### config.mk
export PLATFORM = asap7
export DESIGN_NAME = clk_rst_gen_flat
export DESIGN_NICKNAME = d
export VERILOG_FILES = /design/src/rtl/clk_rst_gen_if.sv /design/src/rtl/clk_rst_gen_div.sv /design/src/rtl/clk_rst_gen.sv /design/src/flat_wrapper.sv
export SDC_FILE = /design/constraint.sdc
export NUM_CORES = 1
export LEC_CHECK = 0
export BUFFER_PORTS_ARGS = -buffer_cell BUFx2_ASAP7_75t_R
export CAP_MARGIN = 25
export CORE_UTILIZATION = 50
export CORNER = TC
export CTS_BUF_LIST = BUFx16f_ASAP7_75t_R
export DETAILED_ROUTE_END_ITERATION = 10
export PLACE_DENSITY = 0.72
export SKIP_CTS_REPAIR_TIMING = 1
export SYNTH_ARGS = -nofsm -noshare
export SYNTH_HDL_FRONTEND = slang
export SYNTH_HIERARCHICAL = 1
export SYNTH_MINIMUM_KEEP_SIZE = 0
export SYNTH_SLANG_ARGS = --single-unit
export TNS_END_PERCENT = 10
### constraint.sdc
# times in ps, capacitances in fF
create_clock -name clk_i -period 370 [get_ports clk_i]
set_input_delay 37 -clock clk_i [delete_from_list [all_inputs] [get_ports clk_i]]
set_output_delay 37 -clock clk_i [all_outputs]
set_load 2 [all_outputs]
### src/rtl/clk_rst_gen_if.sv
// clk_rst_gen_if: generated clock/reset bundle driven by clk_rst_gen
interface clk_rst_gen_if;
    logic        clk_o;
    logic        rst_no;
    logic        rst_done_o;
    logic [31:0] clk_cnt_o;
    modport master (output clk_o, rst_no, rst_done_o, clk_cnt_o);
    modport slave  (input  clk_o, rst_no, rst_done_o, clk_cnt_o);
endinterface

### src/rtl/clk_rst_gen_div.sv
// clk_rst_gen_div: divides clk_i by ClkPeriod, flagging the cycles where clk_o rises or falls
module clk_rst_gen_div #(
    parameter int unsigned ClkPeriod = 2
) (
    input  logic clk_i,
    input  logic rst_i,
    output logic clk_o,
    output logic rise_o,
    output logic fall_o
);
    localparam int unsigned Half = ClkPeriod / 2;
    localparam int unsigned DW = Half > 1 ? $clog2(Half) : 1;
    localparam logic [DW-1:0] Last = DW'(Half - 1);
    logic [DW-1:0] div_q;
    logic toggle;
    always_comb begin
        toggle = div_q == Last;
        rise_o = toggle & ~clk_o;
        fall_o = toggle & clk_o;
    end
    always_ff @(posedge clk_i) begin
        if (rst_i) begin
            div_q <= '0;
            clk_o <= 1'b0;
        end else begin
            div_q <= toggle ? '0 : div_q + 1'b1;
            clk_o <= clk_o ^ toggle;
        end
    end
endmodule

### src/rtl/clk_rst_gen.sv
// clk_rst_gen: divided clock plus an active-low reset held for RstClkCycles clk_o rises
module clk_rst_gen #(
    parameter int unsigned ClkPeriod    = 2,
    parameter int unsigned RstClkCycles = 5
) (
    input logic clk_i,
    input logic rst_i,
    clk_rst_gen_if.master bus
);
    if (ClkPeriod < 2 || ClkPeriod % 2 != 0 || RstClkCycles == 0) begin : g_bad_params
        $fatal(1, "clk_rst_gen: ClkPeriod must be even and >= 2, RstClkCycles >= 1");
    end
    localparam int unsigned CW = RstClkCycles > 0 ? $clog2(RstClkCycles + 1) : 1;
    localparam logic [CW-1:0] RMax = CW'(RstClkCycles);
    logic [CW-1:0] rst_cnt;
    logic rise, fall;
    clk_rst_gen_div #(.ClkPeriod(ClkPeriod)) u_div (
        .clk_i (clk_i),
        .rst_i (rst_i),
        .clk_o (bus.clk_o),
        .rise_o(rise),
        .fall_o(fall)
    );
    // release only on a falling edge so the clk_o domain sees a clean rst_no setup
    always_ff @(posedge clk_i) begin
        if (rst_i) begin
            rst_cnt        <= '0;
            bus.rst_no     <= 1'b0;
            bus.rst_done_o <= 1'b0;
            bus.clk_cnt_o  <= '0;
        end else begin
            rst_cnt <= (rise && !bus.rst_no && rst_cnt != RMax) ? rst_cnt + 1'b1 : rst_cnt;
            if (fall && rst_cnt == RMax) begin
                bus.rst_no     <= 1'b1;
                bus.rst_done_o <= 1'b1;
            end
            bus.clk_cnt_o <= (rise && bus.clk_cnt_o != '1) ? bus.clk_cnt_o + 1'b1 : bus.clk_cnt_o;
        end
    end
endmodule

### src/flat_wrapper.sv
// flat-port wrapper written by rule: the top's interface ports become plain ports
module clk_rst_gen_flat 
#(
    parameter int unsigned ClkPeriod    = 2,
    parameter int unsigned RstClkCycles = 5
)
  (clk_i, rst_i, bus_clk_o, bus_rst_no, bus_rst_done_o, bus_clk_cnt_o);
  clk_rst_gen_if bus_i ();
  input logic clk_i;
  input logic rst_i;
  output wire logic [$bits(bus_i.clk_o)-1:0] bus_clk_o;
  output wire logic [$bits(bus_i.rst_no)-1:0] bus_rst_no;
  output wire logic [$bits(bus_i.rst_done_o)-1:0] bus_rst_done_o;
  output wire logic [$bits(bus_i.clk_cnt_o)-1:0] bus_clk_cnt_o;
  assign bus_clk_o = bus_i.clk_o;
  assign bus_rst_no = bus_i.rst_no;
  assign bus_rst_done_o = bus_i.rst_done_o;
  assign bus_clk_cnt_o = bus_i.clk_cnt_o;
  clk_rst_gen #(.ClkPeriod(ClkPeriod), .RstClkCycles(RstClkCycles)) u_core (.clk_i(clk_i), .rst_i(rst_i), .bus(bus_i));
endmodule
==> flow_metrics.tcl, run 1 <==
set metrics [dict create \
    status "finished, final reports clean" \
    fin_cells 321 \
    preCtsSetupSlack_ps 30.6 \
    io_buffer_count 36 \
    place_congestion 0.539 \
    dr_wl_m3_um 241 \
    final_period_minus_worst_setup_slack_ps 341 \
    worst_ir_drop_vdd_mv 2.50 \
    setup_viol 0 \
    cts_root_buffer "BUFx16f_ASAP7_75t_R" \
    clock_latency_ps 40 \
    areaGrowthSynthToFinish_pct 21.7 \
    setup.worst_path.class "register to register" \
    cts_made_buffers 5 \
    synth_area_per_cell_um2 0.124 \
    clock_tree.htree_level_count 2 \
    clkSinkCount 38 \
    finalSetupTns_ps 0 \
    finalNetCount 268 \
    min_delay_worst_type "input port to register" \
    vias 2012 \
    placedInstanceArea_um2 31.9 \
    fin_total_pwr_uw 286 \
    design.portCount 37 \
    floorplan.die_area_um2 89.2 \
    row_count 27 \
    chip_width_um 9.44 \
    layout-drive-gt1-share_pct 36.3 \
    grt_remaining_overflow 0 \
    final_common_cell "INVx1_ASAP7_75t_R" \
    max_slew_margin_pct 42.9 \
    post_synth_num_cell_types 25 \
    cellLeakagePower_nw 33.2 \
    antenna-diode-count 0 \
    placed_cells 313 \
    worst_clock_skew_ps 2.58 \
    detail_route.first_pass.iterations 4 \
    number_of_global_route_vias_before_repair 1908 \
    cellPowerDensity_nw_per_um2 8490 \
    report.final.slew_viol_count 0 \
    avgRoutedWirePerCell_um 1.58 \
    max_clock_buf_depth 2 \
    critPathCaptureType "register" \
    grt_max_degree 29 \
    synthesis.yosys.warnings 34 \
    synthesis.instances 223 \
    clock.fmax_ghz 2.94 \
    cts_clk_pin_slew_worst_paths_ps 10 \
    ff2ff_path_depth 6 \
    start_util_pct 51.4 \
    startpoint "u_core/bus.clk_cnt_o[3]$_SDFFE_PP0P_" \
    finalWorstSetupSlack_ps 29.4 \
    netlist.area_leader.share_pct 40.0 \
    rsz_0062_raised_after_global_routing "no" \
    detail_route.wirelength_um 507 \
    whs_ps 28.7 \
    maxCapViolCount 0 \
    final_antenna_net_count 0 \
    critPathRequiredTime_ps 395 \
    crit_path_start_kind "register" \
    post-synth-top-area-cell "DFFHQNx1_ASAP7_75t_R" \
    die_height_um 9.44 \
    detail_route.drc_violations 0 \
    worst_ep_arrival_time_ps 365 \
    final_hold_viol_count 0 \
    yosys-top-cells-area "DFFHQNx1_ASAP7_75t_R, INVx1_ASAP7_75t_R, XNOR2x2_ASAP7_75t_R" \
    tritoncts "built" \
    placeableCoreArea_um2 53.9 \
    gr-usage-all-layers_pct 7.36 \
    syn-num-nets 225 \
    r2r_setup_slack_ps 29 \
    worstMarginPinSlew_ps 183 \
    synth-seq-area-share_pct 40.0 \
    final_core_utilization_pct 62.5 \
    setup.worst_path.end "u_core/bus.clk_cnt_o[20]$_SDFFE_PP0P_" \
    drt_iter0_drc 38 \
    final_area_um2 33.7 \
    crit_fanout 9 \
    crit-reg2reg-capture "u_core/bus.clk_cnt_o[20]$_SDFFE_PP0P_" \
    period_share_pct 92.1 \
    synth_seq_cells 38 \
    m4WireLength_um 47 \
    layout.cells.most_common_list "INVx1_ASAP7_75t_R, DFFHQNx1_ASAP7_75t_R, BUFx2_ASAP7_75t_R" \
    launching_point_of_the_worst_reg2reg_path "u_core/bus.clk_cnt_o[3]$_SDFFE_PP0P_" \
    dpl.hpwl_um 380 \
    drt-vias-per-instance 6.27 \
    post_synth_instance_area_um2 27.7 \
    m2_layer_wirelength_in_the_final_routing_um 200 \
    grt_pass1_wl_um 837 \
]
## cells by family (layout without fill, tap and decap cells)
kind of cell,count (synthesis),count (layout),share of synthesized area (%)
simple gates,92,92,30.9
xor+xnor,9,9,5.21
buf+inv,47,91,8.47
other cells,1,1,0.158
compound gates,36,36,15.2
flops,38,38,40.0
## cell usage after synthesis
master	n
TIELOx1_ASAP7_75t_R	1
INVx2_ASAP7_75t_R	1
AOI21x1_ASAP7_75t_R	5
AND3x1_ASAP7_75t_R	14
AO21x1_ASAP7_75t_R	7
XNOR2x2_ASAP7_75t_R	9
AND2x2_ASAP7_75t_R	14
BUFx2_ASAP7_75t_R	6
BUFx6f_ASAP7_75t_R	1
AOI221x1_ASAP7_75t_R	2
DFFHQNx1_ASAP7_75t_R	38
OA21x2_ASAP7_75t_R	5
NOR2x1_ASAP7_75t_R	9
AND2x4_ASAP7_75t_R	1
OR4x1_ASAP7_75t_R	14
OR3x1_ASAP7_75t_R	14
INVx1_ASAP7_75t_R	39
AOI211x1_ASAP7_75t_R	2
OR5x1_ASAP7_75t_R	4
OR2x2_ASAP7_75t_R	9
NOR3x1_ASAP7_75t_R	1
OA211x2_ASAP7_75t_R	7
AND4x1_ASAP7_75t_R	5
NAND2x1_ASAP7_75t_R	7
OAI21x1_ASAP7_75t_R	8
## how the worst min path moves through the flow
stage | endpoint | start | cells past startpoint
after global placement | u_core/bus.clk_cnt_o[25]$_SDFFE_PP0P_ | u_core/bus.clk_cnt_o[25]$_SDFFE_PP0P_ | 1
final | u_core/bus.clk_cnt_o[31]$_SDFFE_PP0P_ | rst_i | 2
after floorplan | u_core/u_div/clk_o$_SDFF_PP0_ | rst_i | 2
after CTS | u_core/bus.clk_cnt_o[31]$_SDFFE_PP0P_ | rst_i | 2
after detailed placement | u_core/bus.clk_cnt_o[25]$_SDFFE_PP0P_ | u_core/bus.clk_cnt_o[25]$_SDFFE_PP0P_ | 1
after global routing | u_core/bus.clk_cnt_o[31]$_SDFFE_PP0P_ | rst_i | 2
## critical path, stage by stage (launching register included)
cell,delay [ps]
DFFHQNx1_ASAP7_75t_R,59
OR4x1_ASAP7_75t_R,54
OR2x2_ASAP7_75t_R,34
OR5x1_ASAP7_75t_R,57
OR3x1_ASAP7_75t_R,60
OR3x1_ASAP7_75t_R,42
AOI221x1_ASAP7_75t_R,16
## flip-flops by register name (all words and copies together) (netlist names)
name                   flops
u_core/u_div/div_q         1
u_core/bus.rst_done_o      1
u_core/bus.clk_cnt_o      32
u_core/rst_cnt             3
u_core/u_div/clk_o         1
## where the power goes
part           internal, mW  switching [mW]  total (mW)  leakage, nW
sequential            0.125         0.00155       0.127         8.35
clock                0.0951          0.0504       0.146         2.71
combinational       0.00592         0.00810      0.0140         22.2
total                 0.226          0.0600       0.286         33.2
## per-layer routing
metal | GRT usage [%] | part of all wire [%]
M2 | 15.7 | 39
M3 | 14.4 | 48
M4 | 3.24 | 9.3
M5 | 2.61 | 3.4
M6 | 0 | 0
M7 | 0 | 0
## layout make-up
class	count	area, µm²
fill	309	20.2
multi-input combinational	137	14.2
sequential	38	11.1
timing repair buffer	43	3.24
inverter	40	1.76
clock buffer	5	1.60
tap	54	1.57
clock inverter	3	0.175
tie	1	0.0437
(Power assumes the default switching activity.)
==> run 2: changes to the inputs <==
Settings changed: ABC_AREA set to 1, PLACE_DENSITY 0.72 to 0.7.
==> run 2 against run 1 <==
Against the previous run:
- worst hold slack better by 20 ps
- register-to-register slack gained 7 ps
- synthesized area is 52% higher
- via count grew 42%
- sequential share of layout area is 9.6 points lower
- largest cell class unchanged
- synthesized cell count grew 64%
- clock power about the same
- critical path type unchanged
- setup slack improved by 7.0 ps
- routed wire length grew 46%
- count of clock-buffer cells in the layout stayed put
- die area rose by 40%
- flip-flop and latch count stayed put
==> flow_metrics.tcl, run 2 <==
set metrics [dict create \
    power_switching_share_pct 22.6 \
    final_hold_viol_count 0 \
    netlist.area_leader.share_pct 26.3 \
    hold-path-cell-count 2 \
    worstMarginPinSlew_ps 220 \
    combPwrFrac_pct 6.8 \
    clkSinkCount 38 \
    cellLeakagePower_nw 40.3 \
    period_share_pct 90.2 \
    drt_iter0_drc 33 \
    post-synth-top-count-cell "NOR2x1_ASAP7_75t_R" \
    launching_point_of_the_worst_reg2reg_path "u_core/bus.clk_cnt_o[0]$_SDFFE_PP0P_" \
    clock.fmax_ghz 3.00 \
    synth_ff_type "DFFHQNx1_ASAP7_75t_R" \
    post_synth_num_cell_types 30 \
    critPathCaptureType "register" \
    max_slew_margin_pct 31.3 \
    design.portCount 37 \
    detail_route.drc_violations 0 \
    post-synth-top-area-cell "DFFHQNx1_ASAP7_75t_R" \
    final_antenna_net_count 0 \
    vias 2860 \
    number_of_global_route_vias_before_repair 2746 \
    worst_ep_arrival_time_ps 365 \
    rsz_0062_raised_after_global_routing "no" \
    ff2ff_path_depth 8 \
    finalNetCount 405 \
    critPathRequiredTime_ps 401 \
    setup.worst_path.class "register to register" \
    dpl.hpwl_um 613 \
    avgRoutedWirePerCell_um 1.58 \
    post_synth_instance_area_um2 42.1 \
    place_congestion 0.549 \
    grt_max_degree 22 \
    cts_root_buffer "BUFx16f_ASAP7_75t_R" \
    cts_clk_pin_slew_worst_paths_ps 11 \
    cts_made_buffers 5 \
    synthesis.instances 366 \
    synth_async_sr_flop_share_pct 0 \
    power.sequential.fraction_pct 43.5 \
    power.net_switching_uw 66.5 \
    floorplan.die_area_um2 125 \
    synthesis.yosys.warnings 34 \
    detail_route.first_pass.iterations 2 \
    finalSetupTns_ps 0 \
    report.final.slew_viol_count 0 \
    status "finished, final reports clean" \
    gr-usage-all-layers_pct 7.81 \
    synth_area_per_cell_um2 0.115 \
    grt_remaining_overflow 0 \
    crit_fanout 18 \
    crit_path_start_kind "register" \
    clock_tree.htree_level_count 2 \
    maxCapViolCount 0 \
    r2r_setup_slack_ps 36 \
    holdCritStartpoint "rst_i" \
    final_area_um2 47.6 \
    row_count 33 \
    p_int_uw 228 \
    yosys-top-cells-count "NOR2x1_ASAP7_75t_R, NAND2x1_ASAP7_75t_R, INVx1_ASAP7_75t_R, DFFHQNx1_ASAP7_75t_R, AOI21x1_ASAP7_75t_R" \
    max_clock_buf_depth 2 \
    layout-drive-gt1-share_pct 23.5 \
    crit-reg2reg-capture "u_core/bus.clk_cnt_o[28]$_SDFFE_PP0P_" \
    io_buffer_count 36 \
    yosys-top-cells-area "DFFHQNx1_ASAP7_75t_R, NOR2x1_ASAP7_75t_R, NAND2x1_ASAP7_75t_R" \
    worst_clock_skew_ps 2.61 \
    clock_latency_ps 41 \
    filler_cell_count 488 \
    min_delay_worst_type "input port to register" \
    final_period_minus_worst_setup_slack_ps 334 \
    chip_width_um 11.2 \
    layout.cells.most_common_list "NOR2x1_ASAP7_75t_R, NAND2x1_ASAP7_75t_R, INVx1_ASAP7_75t_R, DFFHQNx1_ASAP7_75t_R, BUFx2_ASAP7_75t_R" \
    reg_top3 "u_core/bus.clk_cnt_o: 32 flops, u_core/rst_cnt: 3 flops" \
    placeableCoreArea_um2 81.3 \
    final_common_cell "NOR2x1_ASAP7_75t_R" \
    worstHoldEndpoint "u_core/rst_cnt[2]$_SDFFE_PP0P_" \
    start_util_pct 51.7 \
    largest_register_by_flop_count "u_core/bus.clk_cnt_o" \
    placedInstanceArea_um2 45.8 \
    cellPowerDensity_nw_per_um2 6180 \
    grt_pass1_wl_um 1240 \
    setup_viol 0 \
    power.share.clock_pct 49.7 \
    largest_register_ff_count 32 \
    final_core_utilization_pct 58.5 \
    synth_seq_cells 38 \
    worst_ir_drop_vdd_mv 2.05 \
    tritoncts "built" \
    synth-seq-area-share_pct 26.3 \
    areaGrowthSynthToFinish_pct 13.1 \
    die_height_um 11.2 \
    drt-vias-per-instance 6.09 \
    antenna-diode-count 0 \
    syn-num-nets 368 \
    detail_route.wirelength_um 742 \
]
## run 2: power by group through the flow
| stage | clock (mW) | combinational [mW] | sequential [mW] |
|---|---|---|---|
| floorplan | 0 | 0.0174 | 0.130 |
| global placement | 0 | 0.0198 | 0.131 |
| detailed placement | 0 | 0.0201 | 0.131 |
| CTS | 0.148 | 0.0201 | 0.128 |
| global route | 0.152 | 0.0210 | 0.128 |
| finish | 0.146 | 0.0201 | 0.128 |
## run 2: through the flow
stage | std cells | setup slack (ps) | power (mW) | hold WS [ps]
6_report | 470 | 36.3 | 0.294 | 48.3
5_1_grt | 470 | 24.0 | 0.301 | 48.9
3_5_place_dp | 462 | 43.3 | 0.151 | 59.1
3_3_place_gp | 462 | 48.5 | 0.150 | 59.4
2_1_floorplan | 366 | 75.5 | 0.148 | 45.9
4_1_cts | 470 | 39.6 | 0.296 | 47.5
## run 2: layer usage
layer	routed length [µm]	share of wire (%)	global-route usage (%)	up-vias
M1	-	-	-	1207
M2	300	40	17.5	1515
M3	359	48	15.9	111
M4	58	7.8	2.34	27
M5	23	3.1	2.23	0
M6	0	0	0	0
M7	0	0	0	-
## run 2: area by class of cell
class | count | area (µm²) | share of cell area [%]
Clock inverter | 3 | 0.175 | 0.368
Sequential cell | 38 | 11.1 | 23.3
Inverter | 53 | 2.41 | 5.06
Multi-Input combinational cell | 262 | 27.1 | 57.0
Timing Repair Buffer | 42 | 3.21 | 6.74
Tap cell | 66 | 1.92 | 4.05
Tie cell | 1 | 0.0437 | 0.0920
Clock buffer | 5 | 1.60 | 3.37
## run 2: worst max-delay path by stage
stage | from | endpoint | slack [ps] | cells past startpoint
final | u_core/bus.clk_cnt_o[0]$_SDFFE_PP0P_ | u_core/bus.clk_cnt_o[28]$_SDFFE_PP0P_ | 36 | 8
after global routing | u_core/bus.clk_cnt_o[0]$_SDFFE_PP0P_ | u_core/bus.clk_cnt_o[28]$_SDFFE_PP0P_ | 24 | 8
after CTS | u_core/bus.clk_cnt_o[0]$_SDFFE_PP0P_ | u_core/bus.clk_cnt_o[30]$_SDFFE_PP0P_ | 40 | 8
after detailed placement | u_core/bus.clk_cnt_o[0]$_SDFFE_PP0P_ | u_core/bus.clk_cnt_o[25]$_SDFFE_PP0P_ | 43 | 8
after global placement | u_core/bus.clk_cnt_o[0]$_SDFFE_PP0P_ | u_core/bus.clk_cnt_o[2]$_SDFFE_PP0P_ | 48 | 8
after floorplan | u_core/bus.clk_cnt_o[0]$_SDFFE_PP0P_ | u_core/bus.clk_cnt_o[5]$_SDFFE_PP0P_ | 76 | 8
## run 2: logic make-up after synthesis
group | share of synthesized area [%]
AOI/OAI and AO/OA | 19.5
xor gates and xnor gates | 1.18
buffers and inverters | 9.08
DFF | 26.3
and+or+nand+nor | 43.7
other | 0.104
## run 2: worst max-delay path, stage by stage, from the launching register on
cell and delay [ps]:
DFFHQNx1_ASAP7_75t_R 73, NOR2x2_ASAP7_75t_R 35, NAND2x2_ASAP7_75t_R 34, NOR2x2_ASAP7_75t_R 32
NAND2x2_ASAP7_75t_R 22, NOR2x2_ASAP7_75t_R 44, BUFx3_ASAP7_75t_R 48, OAI21x1_ASAP7_75t_R 18
AOI21x1_ASAP7_75t_R 12
==> run 3: changes to the inputs <==
Settings changed: SYNTH_HIERARCHICAL 1 to unset, SYNTH_MINIMUM_KEEP_SIZE 0 to unset.
==> run 3 against run 2 <==
Against the previous run:
- routed wire length up 8.6%
- setup slack improved by 18 ps
- first-iteration DRC count grew 27%
- count of clock-buffer cells in the layout did not move
- clock power barely moved
- power increased by 2.3%
- sequential power about the same
- die area shrank 2.3%
- critical path depth is the same
- largest power group unchanged
- flip-flop and latch count unchanged
- final area down 2.2%
==> flow_metrics.tcl, run 3 <==
set metrics [dict create \
    cellPowerDensity_nw_per_um2 6470 \
    max_slew_margin_pct 59.5 \
    synthesis.instances 364 \
    final_period_minus_worst_setup_slack_ps 315 \
    grt_pass1_wl_um 1300 \
    die_height_um 11.0 \
    post-synth-top-count-cell "NOR2x1_ASAP7_75t_R" \
    avgRoutedWirePerCell_um 1.72 \
    list_of_cells_traversed_by_the_critical_path "NOR2x2 > NAND2x1 > NOR2x1 > NAND2x1 > OAI21x1 > BUFx3 > NOR2x1 > OA21x2" \
    finalNetCount 403 \
    place_congestion 0.620 \
    critPathRequiredTime_ps 398 \
    placeableCoreArea_um2 79.9 \
    final_hold_viol_count 0 \
    detail_route.first_pass.iterations 2 \
    start_util_pct 51.2 \
    floorplan.die_area_um2 122 \
    worstMarginPinSlew_ps 130 \
    largest_register_ff_count 32 \
    worst_clock_skew_ps 3.74 \
    reg_top3 "u_core.bus.clk_cnt_o: 32 flops, u_core.rst_cnt: 3 flops" \
    grt_max_degree 26 \
    placed_cells 460 \
    crit_path_start_kind "register" \
    cts_clk_pin_slew_worst_paths_ps 11 \
    detail_route.drc_violations 0 \
    row_count 33 \
    worst_ir_drop_vdd_mv 2.27 \
    cts_made_buffers 5 \
    tritoncts "built" \
    finalSetupTns_ps 0 \
    vias 2946 \
    gr-usage-all-layers_pct 8.23 \
    crit_slowest_cell "DFFHQNx1_ASAP7_75t_R" \
    synth-seq-area-share_pct 27.1 \
    filler_cell_count 481 \
    placedInstanceArea_um2 44.7 \
    max_clock_buf_depth 2 \
    synth_area_per_cell_um2 0.112 \
    io_buffer_count 36 \
    yosys-top-cells-area "DFFHQNx1_ASAP7_75t_R, NOR2x1_ASAP7_75t_R, NAND2x1_ASAP7_75t_R" \
    final_area_um2 46.5 \
    min_delay_worst_type "input port to register" \
    report.final.slew_viol_count 0 \
    clock_latency_ps 42 \
    clkSinkCount 38 \
    setup.worst_path.class "register to register" \
    grt_remaining_overflow 0 \
    drt-vias-per-instance 6.29 \
    period_share_pct 85.2 \
    crit_fanout 16 \
    setup_viol 0 \
    clock.fmax_ghz 3.17 \
    areaGrowthSynthToFinish_pct 13.7 \
    number_of_global_route_vias_before_repair 2754 \
    synthesis.yosys.warnings 1 \
    largest_register_by_flop_count "u_core.bus.clk_cnt_o" \
    max_incr_delay_on_cp_ps 73 \
    syn-num-nets 366 \
    cellLeakagePower_nw 38.4 \
    drt_iter0_drc 42 \
    detail_route.wirelength_um 806 \
    cts_root_buffer "BUFx16f_ASAP7_75t_R" \
    dpl.hpwl_um 632 \
    final_antenna_net_count 0 \
    post_synth_num_cell_types 29 \
    antenna-diode-count 0 \
    design.portCount 37 \
    yosys-top-cells-count "NOR2x1_ASAP7_75t_R, NAND2x1_ASAP7_75t_R, INVx1_ASAP7_75t_R, DFFHQNx1_ASAP7_75t_R, AOI21x1_ASAP7_75t_R" \
    rsz_0062_raised_after_global_routing "no" \
    layout.cells.most_common_list "NOR2x1_ASAP7_75t_R, NAND2x1_ASAP7_75t_R, INVx1_ASAP7_75t_R, DFFHQNx1_ASAP7_75t_R, AOI21x1_ASAP7_75t_R" \
    maxCapViolCount 0 \
    synth_ff_type "DFFHQNx1_ASAP7_75t_R" \
    status "finished, final reports clean" \
    post-synth-top-area-cell "DFFHQNx1_ASAP7_75t_R" \
    fin_cells 468 \
    post_synth_instance_area_um2 40.9 \
    worst_ep_arrival_time_ps 343 \
    chip_width_um 11.0 \
    synth_seq_cells 38 \
    final_common_cell "NOR2x1_ASAP7_75t_R" \
    critPathCaptureType "register" \
    cpLargestDelayFamily "simple AND/OR/NAND/NOR gates" \
    critPathBufInv 1 \
    clock_tree.htree_level_count 2 \
    synth_async_sr_flop_share_pct 0 \
    r2r_setup_slack_ps 55 \
    netlist.area_leader.share_pct 27.1 \
    layout-drive-gt1-share_pct 19.4 \
]
## run 3: cell types whose count changed after synthesis, sizes merged, moves of 5 or more
cell and change:
NAND2 +6, NOR2 -7, OAI21 -5, AOI21 +6, AND2 -7
## run 3: area by class of cell
class                   count  area, µm²  area share, %
multi-input cells         258       26.2           56.3
flip-flops and latches     38       11.1           23.8
repair buffers             40       2.97           6.40
inverters                  57       2.55           5.49
well taps                  66       1.92           4.14
clock buffers               5       1.60           3.45
clock inverters             3      0.160          0.345
tie cells                   1     0.0437         0.0941
## run 3: routing by layer
| metal | part of all wire, % | global-route usage [%] | routed length [µm] | vias up |
|---|---|---|---|---|
| M2 | 42 | 19.5 | 335 | 1568 |
| M5 | 2.7 | 2.15 | 22 | 0 |
| M4 | 8.6 | 2.43 | 69 | 23 |
| M7 | 0 | 0 | 0 | - |
| M3 | 47 | 16.1 | 379 | 150 |
| M1 | - | - | - | 1205 |
| M6 | 0 | 0 | 0 | 0 |
## run 3: logic make-up (layout without fill, tap and decap cells)
family | after synthesis | after routing | synth area share [%]
flops | 38 | 38 | 27.1
buf+inv | 67 | 105 | 8.81
xor+xnor | 2 | 2 | 0.785
compound gates | 78 | 78 | 21.1
other cells | 1 | 1 | 0.107
simple gates | 178 | 178 | 42.0
## run 3: tightest hold or removal path, cell delays in order
cell                 delay (ps)
BUFx2_ASAP7_75t_R            14
BUFx3_ASAP7_75t_R            41
AOI21x1_ASAP7_75t_R          16
## run 3: metrics by stage
step                total power, mW  hold slack, ps  worst slack (ps)  util, %
floorplan                     0.154            57.1              74.0        -
global placement              0.157            60.5              62.3     56.0
detailed placement            0.158            60.7              58.4     56.0
CTS                           0.303            60.3              59.4     58.2
global route                  0.307            61.8              47.2     58.2
finish                        0.301            57.8              54.8     58.2
## run 3: report_power, final
part / internal (mW) / switching, mW
combinational: 0.00811 / 0.0167
clock: 0.0950 / 0.0514
sequential: 0.126 / 0.00366
total: 0.229 / 0.0718
## run 3: final timing paths
check | startpoint | end | depth (start not counted)
worst max register to register | u_core.bus.clk_cnt_o[16]$_SDFFE_PP0P_ | u_core.bus.clk_cnt_o[10]$_SDFFE_PP0P_ | 8
worst min register to register | u_core.bus.clk_cnt_o[31]$_SDFFE_PP0P_ | u_core.bus.clk_cnt_o[31]$_SDFFE_PP0P_ | 1
worst min-delay path | rst_i | u_core.bus.clk_cnt_o[30]$_SDFFE_PP0P_ | 3
worst max-delay path | u_core.bus.clk_cnt_o[16]$_SDFFE_PP0P_ | u_core.bus.clk_cnt_o[10]$_SDFFE_PP0P_ | 8
